## config.mk

```make
export PLATFORM = asap7
export DESIGN_NAME = pipeline_ctrl
export DESIGN_NICKNAME = d
export VERILOG_FILES = /design/src/rtl/ctrl_types.sv /design/src/rtl/hazard_detect.sv /design/src/rtl/pipeline_ctrl.sv
export SDC_FILE = /design/constraint.sdc
export NUM_CORES = 1
export LEC_CHECK = 0
export BUFFER_PORTS_ARGS = -buffer_cell BUFx2_ASAP7_75t_R
export CAP_MARGIN = 20
export CORE_AREA = 1 1 11.8 12
export CORNER = TC
export CTS_BUF_LIST = BUFx8_ASAP7_75t_R BUFx16f_ASAP7_75t_R
export CTS_CLUSTER_DIAMETER = 15
export DETAILED_ROUTE_END_ITERATION = 6
export DIE_AREA = 0 0 12.8 13
export PLACE_DENSITY = 0.72
export SLEW_MARGIN = 10
export SYNTH_ARGS = -nofsm -noshare
export SYNTH_HDL_FRONTEND = slang
export SYNTH_SLANG_ARGS = --single-unit
```

## constraint.sdc

```tcl
# times in ps, capacitances in fF
create_clock -name clk -period 550 [get_ports clk]
set_clock_uncertainty 15 [all_clocks]
set_input_delay 27.5 -clock clk [delete_from_list [all_inputs] [get_ports clk]]
set_output_delay 27.5 -clock clk [all_outputs]
set_load 1 [all_outputs]
```

## src/rtl/ctrl_types.sv

```systemverilog
// Shared types and constants for the pipeline control slice.
package ctrl_types;

    localparam int CNT_W = 32;

    typedef enum logic {
        RUN,
        WAIT_I_DDONE
    } pipe_state_e;

endpackage

```

## src/rtl/hazard_detect.sv

```systemverilog
// Combinational load-use comparator: a load in EX whose destination feeds ID.
module hazard_detect (
    input  logic       idex_mem_read,
    input  logic [4:0] idex_rd,
    input  logic [4:0] ifid_rs1,
    input  logic [4:0] ifid_rs2,
    output logic       load_use
);

    // x0 never carries a real dependency, so a load to it cannot cause a hazard
    assign load_use = idex_mem_read && (idex_rd != 5'd0) &&
                      ((idex_rd == ifid_rs1) || (idex_rd == ifid_rs2));

endmodule

```

## src/rtl/pipeline_ctrl.sv

```systemverilog
// Pipeline stall/flush controller: memory stalls, branch flushes, load-use bubbles
// and stall/flush performance counters.
module pipeline_ctrl
    import ctrl_types::*;
(
    input  logic             clk,
    input  logic             rst,
    input  logic             imem_read,
    input  logic             imem_resp,
    input  logic             dmem_read,
    input  logic             dmem_write,
    input  logic             dmem_resp,
    input  logic             idex_mem_read,
    input  logic [4:0]       idex_rd,
    input  logic [4:0]       ifid_rs1,
    input  logic [4:0]       ifid_rs2,
    input  logic             ex_br_taken,
    output logic             pc_load,
    output logic             ifid_load,
    output logic             ifid_rst,
    output logic             idex_load,
    output logic             idex_rst,
    output logic             exmem_load,
    output logic             exmem_rst,
    output logic             memwb_load,
    output logic             memwb_rst,
    output logic             dmem_mask,
    output logic             rdata_hold_load,
    output logic [CNT_W-1:0] stall_cnt,
    output logic [CNT_W-1:0] flush_cnt
);

    pipe_state_e state, next_state;
    logic dmem_access, i_stall, d_stall, mem_stall, load_use, flush;

    hazard_detect u_hazard_detect (
        .idex_mem_read (idex_mem_read),
        .idex_rd       (idex_rd),
        .ifid_rs1      (ifid_rs1),
        .ifid_rs2      (ifid_rs2),
        .load_use      (load_use)
    );

    // Once the data side finished while fetch is still waiting, mask the data
    // access so it is not re-issued and its early response is not waited on again.
    assign dmem_access     = dmem_read | dmem_write;
    assign dmem_mask       = rst & (state == WAIT_I_DDONE);
    assign i_stall         = imem_read & ~imem_resp;
    assign d_stall         = dmem_access & ~dmem_resp & ~dmem_mask;
    assign mem_stall       = i_stall | d_stall | ((state == WAIT_I_DDONE) & ~imem_resp);
    assign rdata_hold_load = rst & (state == RUN) & i_stall & dmem_resp & dmem_access;
    assign flush           = ~mem_stall & ex_br_taken;

    always_ff @(posedge clk or negedge rst) begin
        if (!rst) begin
            state <= RUN;
        end else begin
            state <= next_state;
        end
    end

    always_comb begin
        next_state = state;
        case (state)
            RUN:          if (i_stall && dmem_resp && dmem_access) next_state = WAIT_I_DDONE;
            WAIT_I_DDONE: if (imem_resp) next_state = RUN;
            default:      next_state = RUN;
        endcase
    end

    always_comb begin
        pc_load    = 1'b0;
        ifid_load  = 1'b0;
        idex_load  = 1'b0;
        exmem_load = 1'b0;
        memwb_load = 1'b0;
        ifid_rst   = 1'b1;
        idex_rst   = 1'b1;
        exmem_rst  = 1'b1;
        memwb_rst  = 1'b1;
        if (rst) begin
            ifid_rst  = 1'b0;
            idex_rst  = 1'b0;
            exmem_rst = 1'b0;
            memwb_rst = 1'b0;
            if (mem_stall) begin
                pc_load = 1'b0;
            end else if (ex_br_taken) begin
                pc_load    = 1'b1;
                ifid_load  = 1'b1;
                idex_load  = 1'b1;
                exmem_load = 1'b1;
                memwb_load = 1'b1;
                ifid_rst   = 1'b1;
                idex_rst   = 1'b1;
            end else if (load_use) begin
                idex_load  = 1'b1;
                idex_rst   = 1'b1;
                exmem_load = 1'b1;
                memwb_load = 1'b1;
            end else begin
                pc_load    = 1'b1;
                ifid_load  = 1'b1;
                idex_load  = 1'b1;
                exmem_load = 1'b1;
                memwb_load = 1'b1;
            end
        end
    end

    always_ff @(posedge clk or negedge rst) begin
        if (!rst) begin
            stall_cnt <= '0;
            flush_cnt <= '0;
        end else begin
            if (!pc_load) stall_cnt <= stall_cnt + 1'b1;
            if (flush)    flush_cnt <= flush_cnt + 1'b1;
        end
    end

endmodule

```

==> out/qor.txt, run 1 <==
status: completed
layout cell share with drive strength beyond 1: 0.405
M2 Wirelength: 342 um
Cells after Synth: 332
Reg2Reg Capture Point: stall_cnt[30]
worst-path maximum fanout: 8
post-synthesis xor/xnor area fraction: 0.199
sequential fraction of the synthesis area: 0.486
DIE WIDTH: 12.8 um
Worst R2R Path Depth: 6
maxcap violations: 0
Setup violations, final: 0
Final Hold Fails: 0
worst min path class: input pin to flop
Nets: 521
Tmin final: 401 ps
IO Pins: 99
DIE HEIGHT: 13 um
post-synthesis adder-cell area fraction: 0
M4 wire len: 93 um
crit-path cells: OR5x1, OR4x2, OR3x1, OR4x1, OR3x1, XNOR2x1
die area: 166 um2
simple-gate share of the synthesized area: 0.196
critical path required time: 570 ps
first-pass GRT wire length: 1540 um
reg-to-reg slack, setup: 149 ps
CTS tree: built
Largest stage delay, worst path: 78 ps
Global Route Usage Sum: 0.0712
Routed Antenna Nets: 0
row cnt: 40
Final Max Slew Viols: 0
gpl congestion: 0.554
WL M3: 455 um
reg2reg start: stall_cnt[1]
Routed WL: 942 um
Post-DP HPWL: 729 um
DRT iter0 DRCs: 55
Compound-Gate Fraction of Synth Area: 0.0385
synthesis-stage register bit count: 65
core box area: 116 um2
WS Path Type: flop to flop
# Post-CTS Setup Buffers: 0
synthesis-to-layout area growth: 27.0%
H-tree depth: 3
Ant. Diodes: 0
Final TNS setup: 0 ps
syn avg cell area: 0.153 um2
combinational family with the most area after synthesis: XOR/XNOR gates
worst skew pair latency: 52 ps
vias: 3462
hold wc startpoint: imem_read
vias in the first global route: 3447
post-synth design cell area: 50.7 um2
worst-margin pin slew: 198 ps
power density cells: 6990 nW/um2
initial core utilization: 0.437
clk sink count: 65
largest net degree at the start of global routing: 63
drt drc: 0
number of buffers created by CTS: 9
Critical Path Most Common Cell: OR3x1
Critical Path AT: 420 ps
maximum vdd drop: 0.00357 V
CP max-delay cell: DFFASRHQNx1
Synth area leaders: DFFASRHQNx1 (49%), XNOR2x2 (16%), INVx1 (5.9%), OR4x1 (5.8%), OR3x1 (5.0%)
1st-pass router iterations: 4
Routed wire per std cell: 1.62 um
Tcrit/Tclk final: 0.728
Util after Layout: 0.555
Syn. warnings: 1
f_max: 2.50 GHz
crit path launch type: flop
Clock Path Buffers: 2
Slew HR: 0.381
via/cell ratio: 5.96
grt ovf: 0
Lkg Pwr: 41.6 nW
port bufs: 98
CP Capture Type: flop
Yosys top cell area share: 0.486
count of cell types in the netlist: 24
clock transition at the registers of the reported paths: 14 ps
hold-critical path depth: 3
RSZ-0062 raised after global routing: false
Root Buffer: BUFx8
post-synth top area cell: DFFASRHQNx1
worst min-delay path endpoint: state
[how the worst max path moves through the flow]
stage,from,cells after the start,slack (ps),endpoint
final,stall_cnt[1],6,149,stall_cnt[30]
after global routing,stall_cnt[1],6,141,stall_cnt[30]
after CTS,stall_cnt[1],6,151,stall_cnt[30]
after detailed placement,stall_cnt[1],6,147,stall_cnt[30]
after global placement,stall_cnt[1],6,152,stall_cnt[30]
after floorplan,stall_cnt[1],7,168,stall_cnt[30]
[layout make-up]
type                    instances  area, um2
clock buffers                  10       1.75
flip-flops and latches         65       24.6
fillers                       621       51.6
clock inverters                 5      0.292
multi-input cells             184       22.0
well taps                      80       2.33
tie cells                      65       2.84
repair buffers                102       7.45
inverters                      70       3.08
[flip-flops by register name, summed over array words and instances (netlist names)]
signal	flops
stall_cnt	32
state	1
flush_cnt	32
[stage by stage]
| stage | worst slack (ps) | hold WS [ps] | power (W) | area, um2 | cells |
|---|---|---|---|---|---|
| after global routing | 141 | 0.865 | 0.000468 | 64.4 | 581 |
| after detailed placement | 147 | 17.7 | 0.000340 | 62.2 | 563 |
| after floorplan | 168 | -8.66 | 0.000288 | 53.5 | 396 |
| final | 149 | 3.42 | 0.000451 | 64.4 | 581 |
| after global placement | 152 | 17.3 | 0.000338 | 62.2 | 563 |
| after CTS | 151 | 1.50 | 0.000454 | 64.4 | 581 |
[cells by family after synthesis]
| kind of cell | Yosys count |
|---|---|
| buffers and inverters | 82 |
| DFF | 65 |
| and+or+nand+nor | 103 |
| other | 1 |
| xor gates and xnor gates | 63 |
| AOI/OAI and AO/OA | 18 |
[synthesized netlist by cell type (all sizes together)]
cell type / n
INV: 70
DFFASRHQN: 65
XNOR2: 53
OR4: 30
OR3: 29
BUF: 12
OR5: 11
XOR2: 10
AND2: 9
NOR2: 8
OAI21: 8
OR2: 7
OA21: 6
NAND2: 4
AND4: 2
AO21: 2
NOR3: 2
OA211: 2
AND3: 1
TIEHI: 1
[what timing repair did]
| item | CTS | global route |
|---|---|---|
| resized for setup | 0 | 0 |
| endpoints found under the setup margin | 0 | 0 |
| endpoints found under the hold margin | 4 | 0 |
| hold buffers | 3 | 0 |
[worst max-delay path: cells and delay by family, from the launching register on]
family / cells / cell delay [ps]
flip-flops: 1 / 78
AND/OR/NAND/NOR: 5 / 272
XOR/XNOR: 1 / 15
[per-layer routing]
layer / vias up / GRT usage
M1: 1329 / -
M2: 1854 / 0.149
M3: 208 / 0.143
M4: 69 / 0.0275
M5: 2 / 0.0301
M6: 0 / 0
M7: - / 0
[power by group]
part | switching (W) | internal [W] | leakage [nW]
clock | 0.0000501 | 0.0000638 | 2.64
combinational | 0.0000636 | 0.0000809 | 27.3
sequential | 0.0000304 | 0.000162 | 11.6
total | 0.000144 | 0.000306 | 41.6
[cell usage in the layout, fill, tap and decap left out, types with 2 or more instances in the layout]
cell type | synthesis | routed
BUFx2 | 11 | 101
INVx1 | 69 | 71
DFFASRHQNx1 | 65 | 65
TIEHIx1 | 1 | 65
XNOR2x2 | 52 | 52
OR3x1 | 29 | 29
OR4x1 | 29 | 29
OR5x1 | 11 | 11
XOR2x2 | 10 | 10
BUFx8 | 0 | 10
AND2x2 | 9 | 9
NOR2x1 | 8 | 8
OAI21x1 | 8 | 8
OR2x2 | 7 | 7
OA21x2 | 6 | 6
NAND2x1 | 4 | 4
INVx2 | 1 | 3
AND4x1 | 2 | 2
OA211x2 | 2 | 2
AO21x1 | 2 | 2
NOR3x1 | 2 | 2
(Power assumes the default switching activity.)
==> inputs of run 2 (changes only) <==
==> constraint.sdc (replaced) <==
# times in ps, capacitances in fF
create_clock -name clk -period 380 [get_ports clk]
set_clock_uncertainty 15 [all_clocks]
set_input_delay 19 -clock clk [delete_from_list [all_inputs] [get_ports clk]]
set_output_delay 19 -clock clk [all_outputs]
set_load 1 [all_outputs]
==> out/qor.txt, run 2 (synthesis results as in run 1) <==
status: completed
Critical Path AT: 388 ps (-33 ps)
first-pass GRT wire length: 1610 um (+4.7%)
Tcrit/Tclk final: 0.970 (+0.242)
Final Max Slew Viols: 0 (unchanged)
DIE WIDTH: 12.8 um (unchanged)
grt ovf: 0 (unchanged)
RSZ-0062 raised after global routing: false
vias in the first global route: 3432 (-0.44%)
Final Hold Fails: 0 (unchanged)
most common cell after layout, fill and taps aside: BUFx2
DIE HEIGHT: 13 um (unchanged)
sw frac: 0.326 (+0.00585)
Routed wire per std cell: 1.66 um (+2.1%)
Routed Antenna Nets: 0 (unchanged)
WS Path Type: flop to flop
critical path required time: 399 ps (-171 ps)
layout cell share with drive strength beyond 1: 0.422 (+0.0167)
port bufs: 98 (unchanged)
clock transition at the registers of the reported paths: 15 ps (about the same)
Global Route Usage Sum: 0.0739 (+0.00272)
Psw: 0.000215 W (+49%)
vias: 3597 (+3.9%)
number of buffers created by CTS: 9 (unchanged)
Root Buffer: BUFx8
logic gate share of total power: 0.347 (+0.026)
most frequent cells in the layout: BUFx2 (101), INVx1 (69), DFFASRHQNx1 (65), TIEHIx1 (65), XNOR2x2 (52)
row cnt: 40 (unchanged)
CTS tree: built
power density cells: 10100 nW/um2 (+45%)
number of fill cells in the layout: 626 (+0.81%)
worst min path class: input pin to flop
sequential fraction of design power: 0.409 (-0.018)
die area: 166 um2 (unchanged)
H-tree depth: 3 (unchanged)
Tmin final: 369 ps (-31.9 ps)
crit path launch type: flop
Post-DP HPWL: 772 um (+6.0%)
largest net degree at the start of global routing: 70 (+11%)
Lkg Pwr: 43.2 nW (+3.9%)
clock network fraction of design power: 0.244 (-0.009)
Setup violations, final: 0 (unchanged)
Ant. Diodes: 0 (unchanged)
worst-margin pin slew: 206 ps (+7.51 ps)
post-CTS sizing: 0 (unchanged)
Routed WL: 980 um (+4.0%)
# Post-CTS Setup Buffers: 0 (unchanged)
drt drc: 0 (unchanged)
Nets: 532 (+2.1%)
worst-path maximum fanout: 10 (+2)
maxcap violations: 0 (unchanged)
via/cell ratio: 6.08 (+2.0%)
non-filler cells, final: 592 (+1.9%)
total power after layout: 0.000661 W (+47%)
initial core utilization: 0.437 (unchanged)
Hold WS: 8.06 ps (+4.64 ps)
core box area: 116 um2 (unchanged)
synthesis-to-layout area growth: 28.9%
IO Pins: 99 (unchanged)
DRT iter0 DRCs: 122 (+120%)
gpl congestion: 0.570 (+2.8%)
CP Capture Type: flop
Slew HR: 0.358 (-0.0235)
f_max: 2.71 GHz (+8.7%)
P_int: 0.000446 W (+45%)
Placed Cells: 574 (+2.0%)
clk sink count: 65 (unchanged)
1st-pass router iterations: 3 (-1)
maximum vdd drop: 0.00473 V (+33%)
biggest regs: flush_cnt x32, stall_cnt x32, state x1
worst skew pair latency: 52 ps (about the same)
Clock Path Buffers: 2 (unchanged)
run 2: changes by cell type in the layout (fill, tap and decap cells not counted):
cell    delta
BUFx3     +10
BUFx6f     +1
BUFx8      -1
INVx1      -2
INVx2      +1
INVx3      +1
INVx4      +1
run 2: path summary, 6_finish.rpt:
check	endpoint	depth (start not counted)	startpoint	slack, ps
hold / removal	flush_cnt[2]	3	ex_br_taken	8
hold reg to reg	stall_cnt[30]	2	stall_cnt[30]	56
max in group asynchronous	flush_cnt[18]	2	rst	294
setup / recovery	flush_cnt[21]	5	flush_cnt[2]	11
setup reg to reg	flush_cnt[21]	5	flush_cnt[2]	11
min in group asynchronous	stall_cnt[29]	2	rst	10
run 2: worst max-delay path: stages (launching register included):
cell,delay (ps)
DFFASRHQNx1,67
OR4x1,42
OR4x1,53
OR5x1,82
OR5x1,58
XNOR2x2,31
run 2: area by class of cell:
cell class	instances	area [um2]	share of cell area
clock buffers	9	1.57	0.0241
clock inverters	6	0.423	0.00647
inverters	70	3.08	0.0470
multi-input cells	184	22.0	0.337
flip-flops and latches	65	24.6	0.377
well taps	80	2.33	0.0357
tie cells	65	2.84	0.0435
repair buffers	113	8.47	0.130
run 2: power groups by stage:
stage          clock [W]  combinational, W  sequential, W
3_3_place_gp           0          0.000228       0.000272
3_5_place_dp           0          0.000230       0.000274
4_1_cts         0.000164          0.000232       0.000270
5_1_grt         0.000173          0.000243       0.000274
6_report        0.000161          0.000230       0.000270
2_1_floorplan          0          0.000143       0.000275
run 2: per-stage QoR:
step / instance area (um2) / utilization / setup slack [ps] / TNS (ps)
floorplan: 53.5 / - / -1.56 / -1.56
global placement: 63.2 / 0.544 / 21.0 / 0
detailed placement: 63.2 / 0.544 / 15.9 / 0
CTS: 65.4 / 0.563 / 11.9 / 0
global route: 65.4 / 0.563 / 2.50 / 0
finish: 65.4 / 0.563 / 11.4 / 0
run 2: repair_timing:
action                                  CTS  global route
hold buffers                              3             0
endpoints found under the setup margin    0             0
hold endpoints to repair                  1             0
run 2: per-layer routing:
metal	track usage	vias to the layer above	wire length, um
M7	0	-	0
M6	0	0	0
M5	0.0311	0	59
M4	0.0285	69	96
M3	0.147	228	485
M2	0.157	1951	339
M1	-	1349	-
==> inputs of run 3 (changes only) <==
--- a/config.mk
+++ b/config.mk
@@ -7,13 +7,13 @@
 export LEC_CHECK = 0
 export BUFFER_PORTS_ARGS = -buffer_cell BUFx2_ASAP7_75t_R
 export CAP_MARGIN = 20
-export CORE_AREA = 1 1 11.8 12
+export CORE_AREA = 1 1 10.8 11
 export CORNER = TC
 export CTS_BUF_LIST = BUFx8_ASAP7_75t_R BUFx16f_ASAP7_75t_R
 export CTS_CLUSTER_DIAMETER = 15
 export DETAILED_ROUTE_END_ITERATION = 6
-export DIE_AREA = 0 0 12.8 13
-export PLACE_DENSITY = 0.72
+export DIE_AREA = 0 0 11.8 12
+export PLACE_DENSITY = 0.84
 export SLEW_MARGIN = 10
 export SYNTH_ARGS = -nofsm -noshare
 export SYNTH_HDL_FRONTEND = slang
==> out/qor.txt, run 3 (synthesis results as in run 1) <==
initial core utilization: 0.534 (+0.0969)
Global Route Usage Sum: 0.0875 (+0.0136)
DIE HEIGHT: 12 um (-7.7%)
Ant. Diodes: 0 (unchanged)
synthesis-to-layout area growth: 28.7%
crit-path cells: OR4x1, OR4x1, OR5x1, OR5x1, XNOR2x2
RSZ-0062 raised after global routing: false
Tcrit/Tclk final: 0.969 (-0.00142)
H-tree depth: 3 (unchanged)
violated checks: hold timing
port bufs: 98 (unchanged)
Final Max Slew Viols: 0 (unchanged)
core box area: 95.0 um2 (-18%)
most common cell after layout, fill and taps aside: BUFx2
DP Worst Slack: 15.0 ps (-0.861 ps)
WS Path Type: flop to flop
Nets: 532 (unchanged)
worst skew pair latency: 52 ps (about the same)
CP Capture Type: flop
Lkg Pwr: 43.4 nW (+0.45%)
Final Hold Fails: 4 (+4)
critical path required time: 400 ps (about the same)
most frequent cells in the layout: BUFx2 (101), INVx1 (71), DFFASRHQNx1 (65), TIEHIx1 (65), XNOR2x2 (52)
number of buffers created by CTS: 9 (unchanged)
design area: 65.3 um2 (-0.16%)
worst-margin pin slew: 229 ps (+23.6 ps)
1st-pass router iterations: 4 (+1)
DIE WIDTH: 11.8 um (-7.8%)
drt drc: 0 (unchanged)
largest net degree at the start of global routing: 70 (unchanged)
non-filler cells, final: 585 (-1.2%)
Routed Antenna Nets: 0 (unchanged)
DRT iter0 DRCs: 130 (+6.6%)
Hold WS: -2.14 ps (-10.2 ps)
Routed WL: 992 um (+1.2%)
row cnt: 36 (-10%)
Seq. cell area: 24.6 um2 (unchanged)
clock transition at the registers of the reported paths: 15 ps (about the same)
worst min path class: input pin to async pin
vias: 3601 (+0.11%)
Top Family by Delay on Critical Path: simple AND/OR/NAND/NOR gates
Placed Cells: 566 (-1.4%)
area taken by multi-input logic gates: 22.0 um2 (unchanged)
worst-path maximum fanout: 10 (unchanged)
first-pass GRT wire length: 1640 um (+1.9%)
Tmin final: 368 ps (-0.541 ps)
Slew HR: 0.284 (-0.0737)
Root Buffer: BUFx8
worst path buffer plus inverter count: 0 (unchanged)
clk sink count: 65 (unchanged)
Clock Path Buffers: 2 (unchanged)
CTS tree: built
number of fill cells in the layout: 482 (-23%)
Largest stage delay, worst path: 81 ps (about the same)
maximum vdd drop: 0.00474 V (+0.15%)
Post-DP HPWL: 770 um (-0.30%)
layout cell share with drive strength beyond 1: 0.419 (-0.00277)
Placed Area: 62.9 um2 (-0.46%)
maxcap violations: 0 (unchanged)
biggest regs: flush_cnt x32, stall_cnt x32, state x1
status: finished with violations
vias in the first global route: 3518 (+2.5%)
# Post-CTS Setup Buffers: 0 (unchanged)
Critical Path AT: 388 ps (about the same)
power density cells: 10300 nW/um2 (+1.9%)
IO Pins: 99 (unchanged)
Final TNS setup: 0 ps (unchanged)
via/cell ratio: 6.16 (+1.3%)
fin worst setup slack: 11.9 ps (+0.541 ps)
post-CTS sizing: 0 (unchanged)
f_max: 2.72 GHz (+0.15%)
CTS Hold Bufs: 3 (unchanged)
Routed wire per std cell: 1.70 um (+2.4%)
crit path launch type: flop
Setup violations, final: 0 (unchanged)
die area: 142 um2 (-15%)
CP max-delay cell: OR5x1
grt ovf: 0 (unchanged)
gpl congestion: 0.551 (-3.3%)
-- run 3: final cells by class --
class | count | share of cell area
Timing Repair Buffer | 113 | 0.129
Clock buffer | 11 | 0.0295
Sequential cell | 65 | 0.377
Multi-Input combinational cell | 184 | 0.337
Clock inverter | 5 | 0.00402
Inverter | 70 | 0.0471
Tap cell | 72 | 0.0322
Tie cell | 65 | 0.0435
-- run 3: stage by stage --
step / utilization / total power [W]
6_report: 0.687 / 0.000673
5_1_grt: 0.687 / 0.000697
4_1_cts: 0.687 / 0.000677
3_5_place_dp: 0.662 / 0.000504
3_3_place_gp: 0.662 / 0.000498
2_1_floorplan: - / 0.000417
-- run 3: final timing paths --
kind / slack, ps / end / depth (start not counted) / start
hold reg to reg: 57 / stall_cnt[30] / 2 / stall_cnt[30]
hold / removal: -2 / stall_cnt[2] / 2 / rst
max in group asynchronous: 284 / flush_cnt[19] / 2 / rst
setup reg to reg: 12 / flush_cnt[21] / 5 / flush_cnt[2]
min in group clk: 7 / flush_cnt[2] / 3 / ex_br_taken
setup / recovery: 12 / flush_cnt[21] / 5 / flush_cnt[2]
-- run 3: per-layer routing --
metal | wire length (um) | track usage
M7 | 0 | 0
M3 | 498 | 0.179
M6 | 0 | 0
M5 | 58 | 0.0368
M2 | 327 | 0.183
M4 | 108 | 0.0312
-- run 3: power breakdown --
group,switching (W),total (W),leakage [nW],internal [W]
clock,0.0000720,0.000172,2.83,0.000100
combinational,0.000104,0.000230,29.0,0.000126
sequential,0.0000366,0.000271,11.6,0.000234
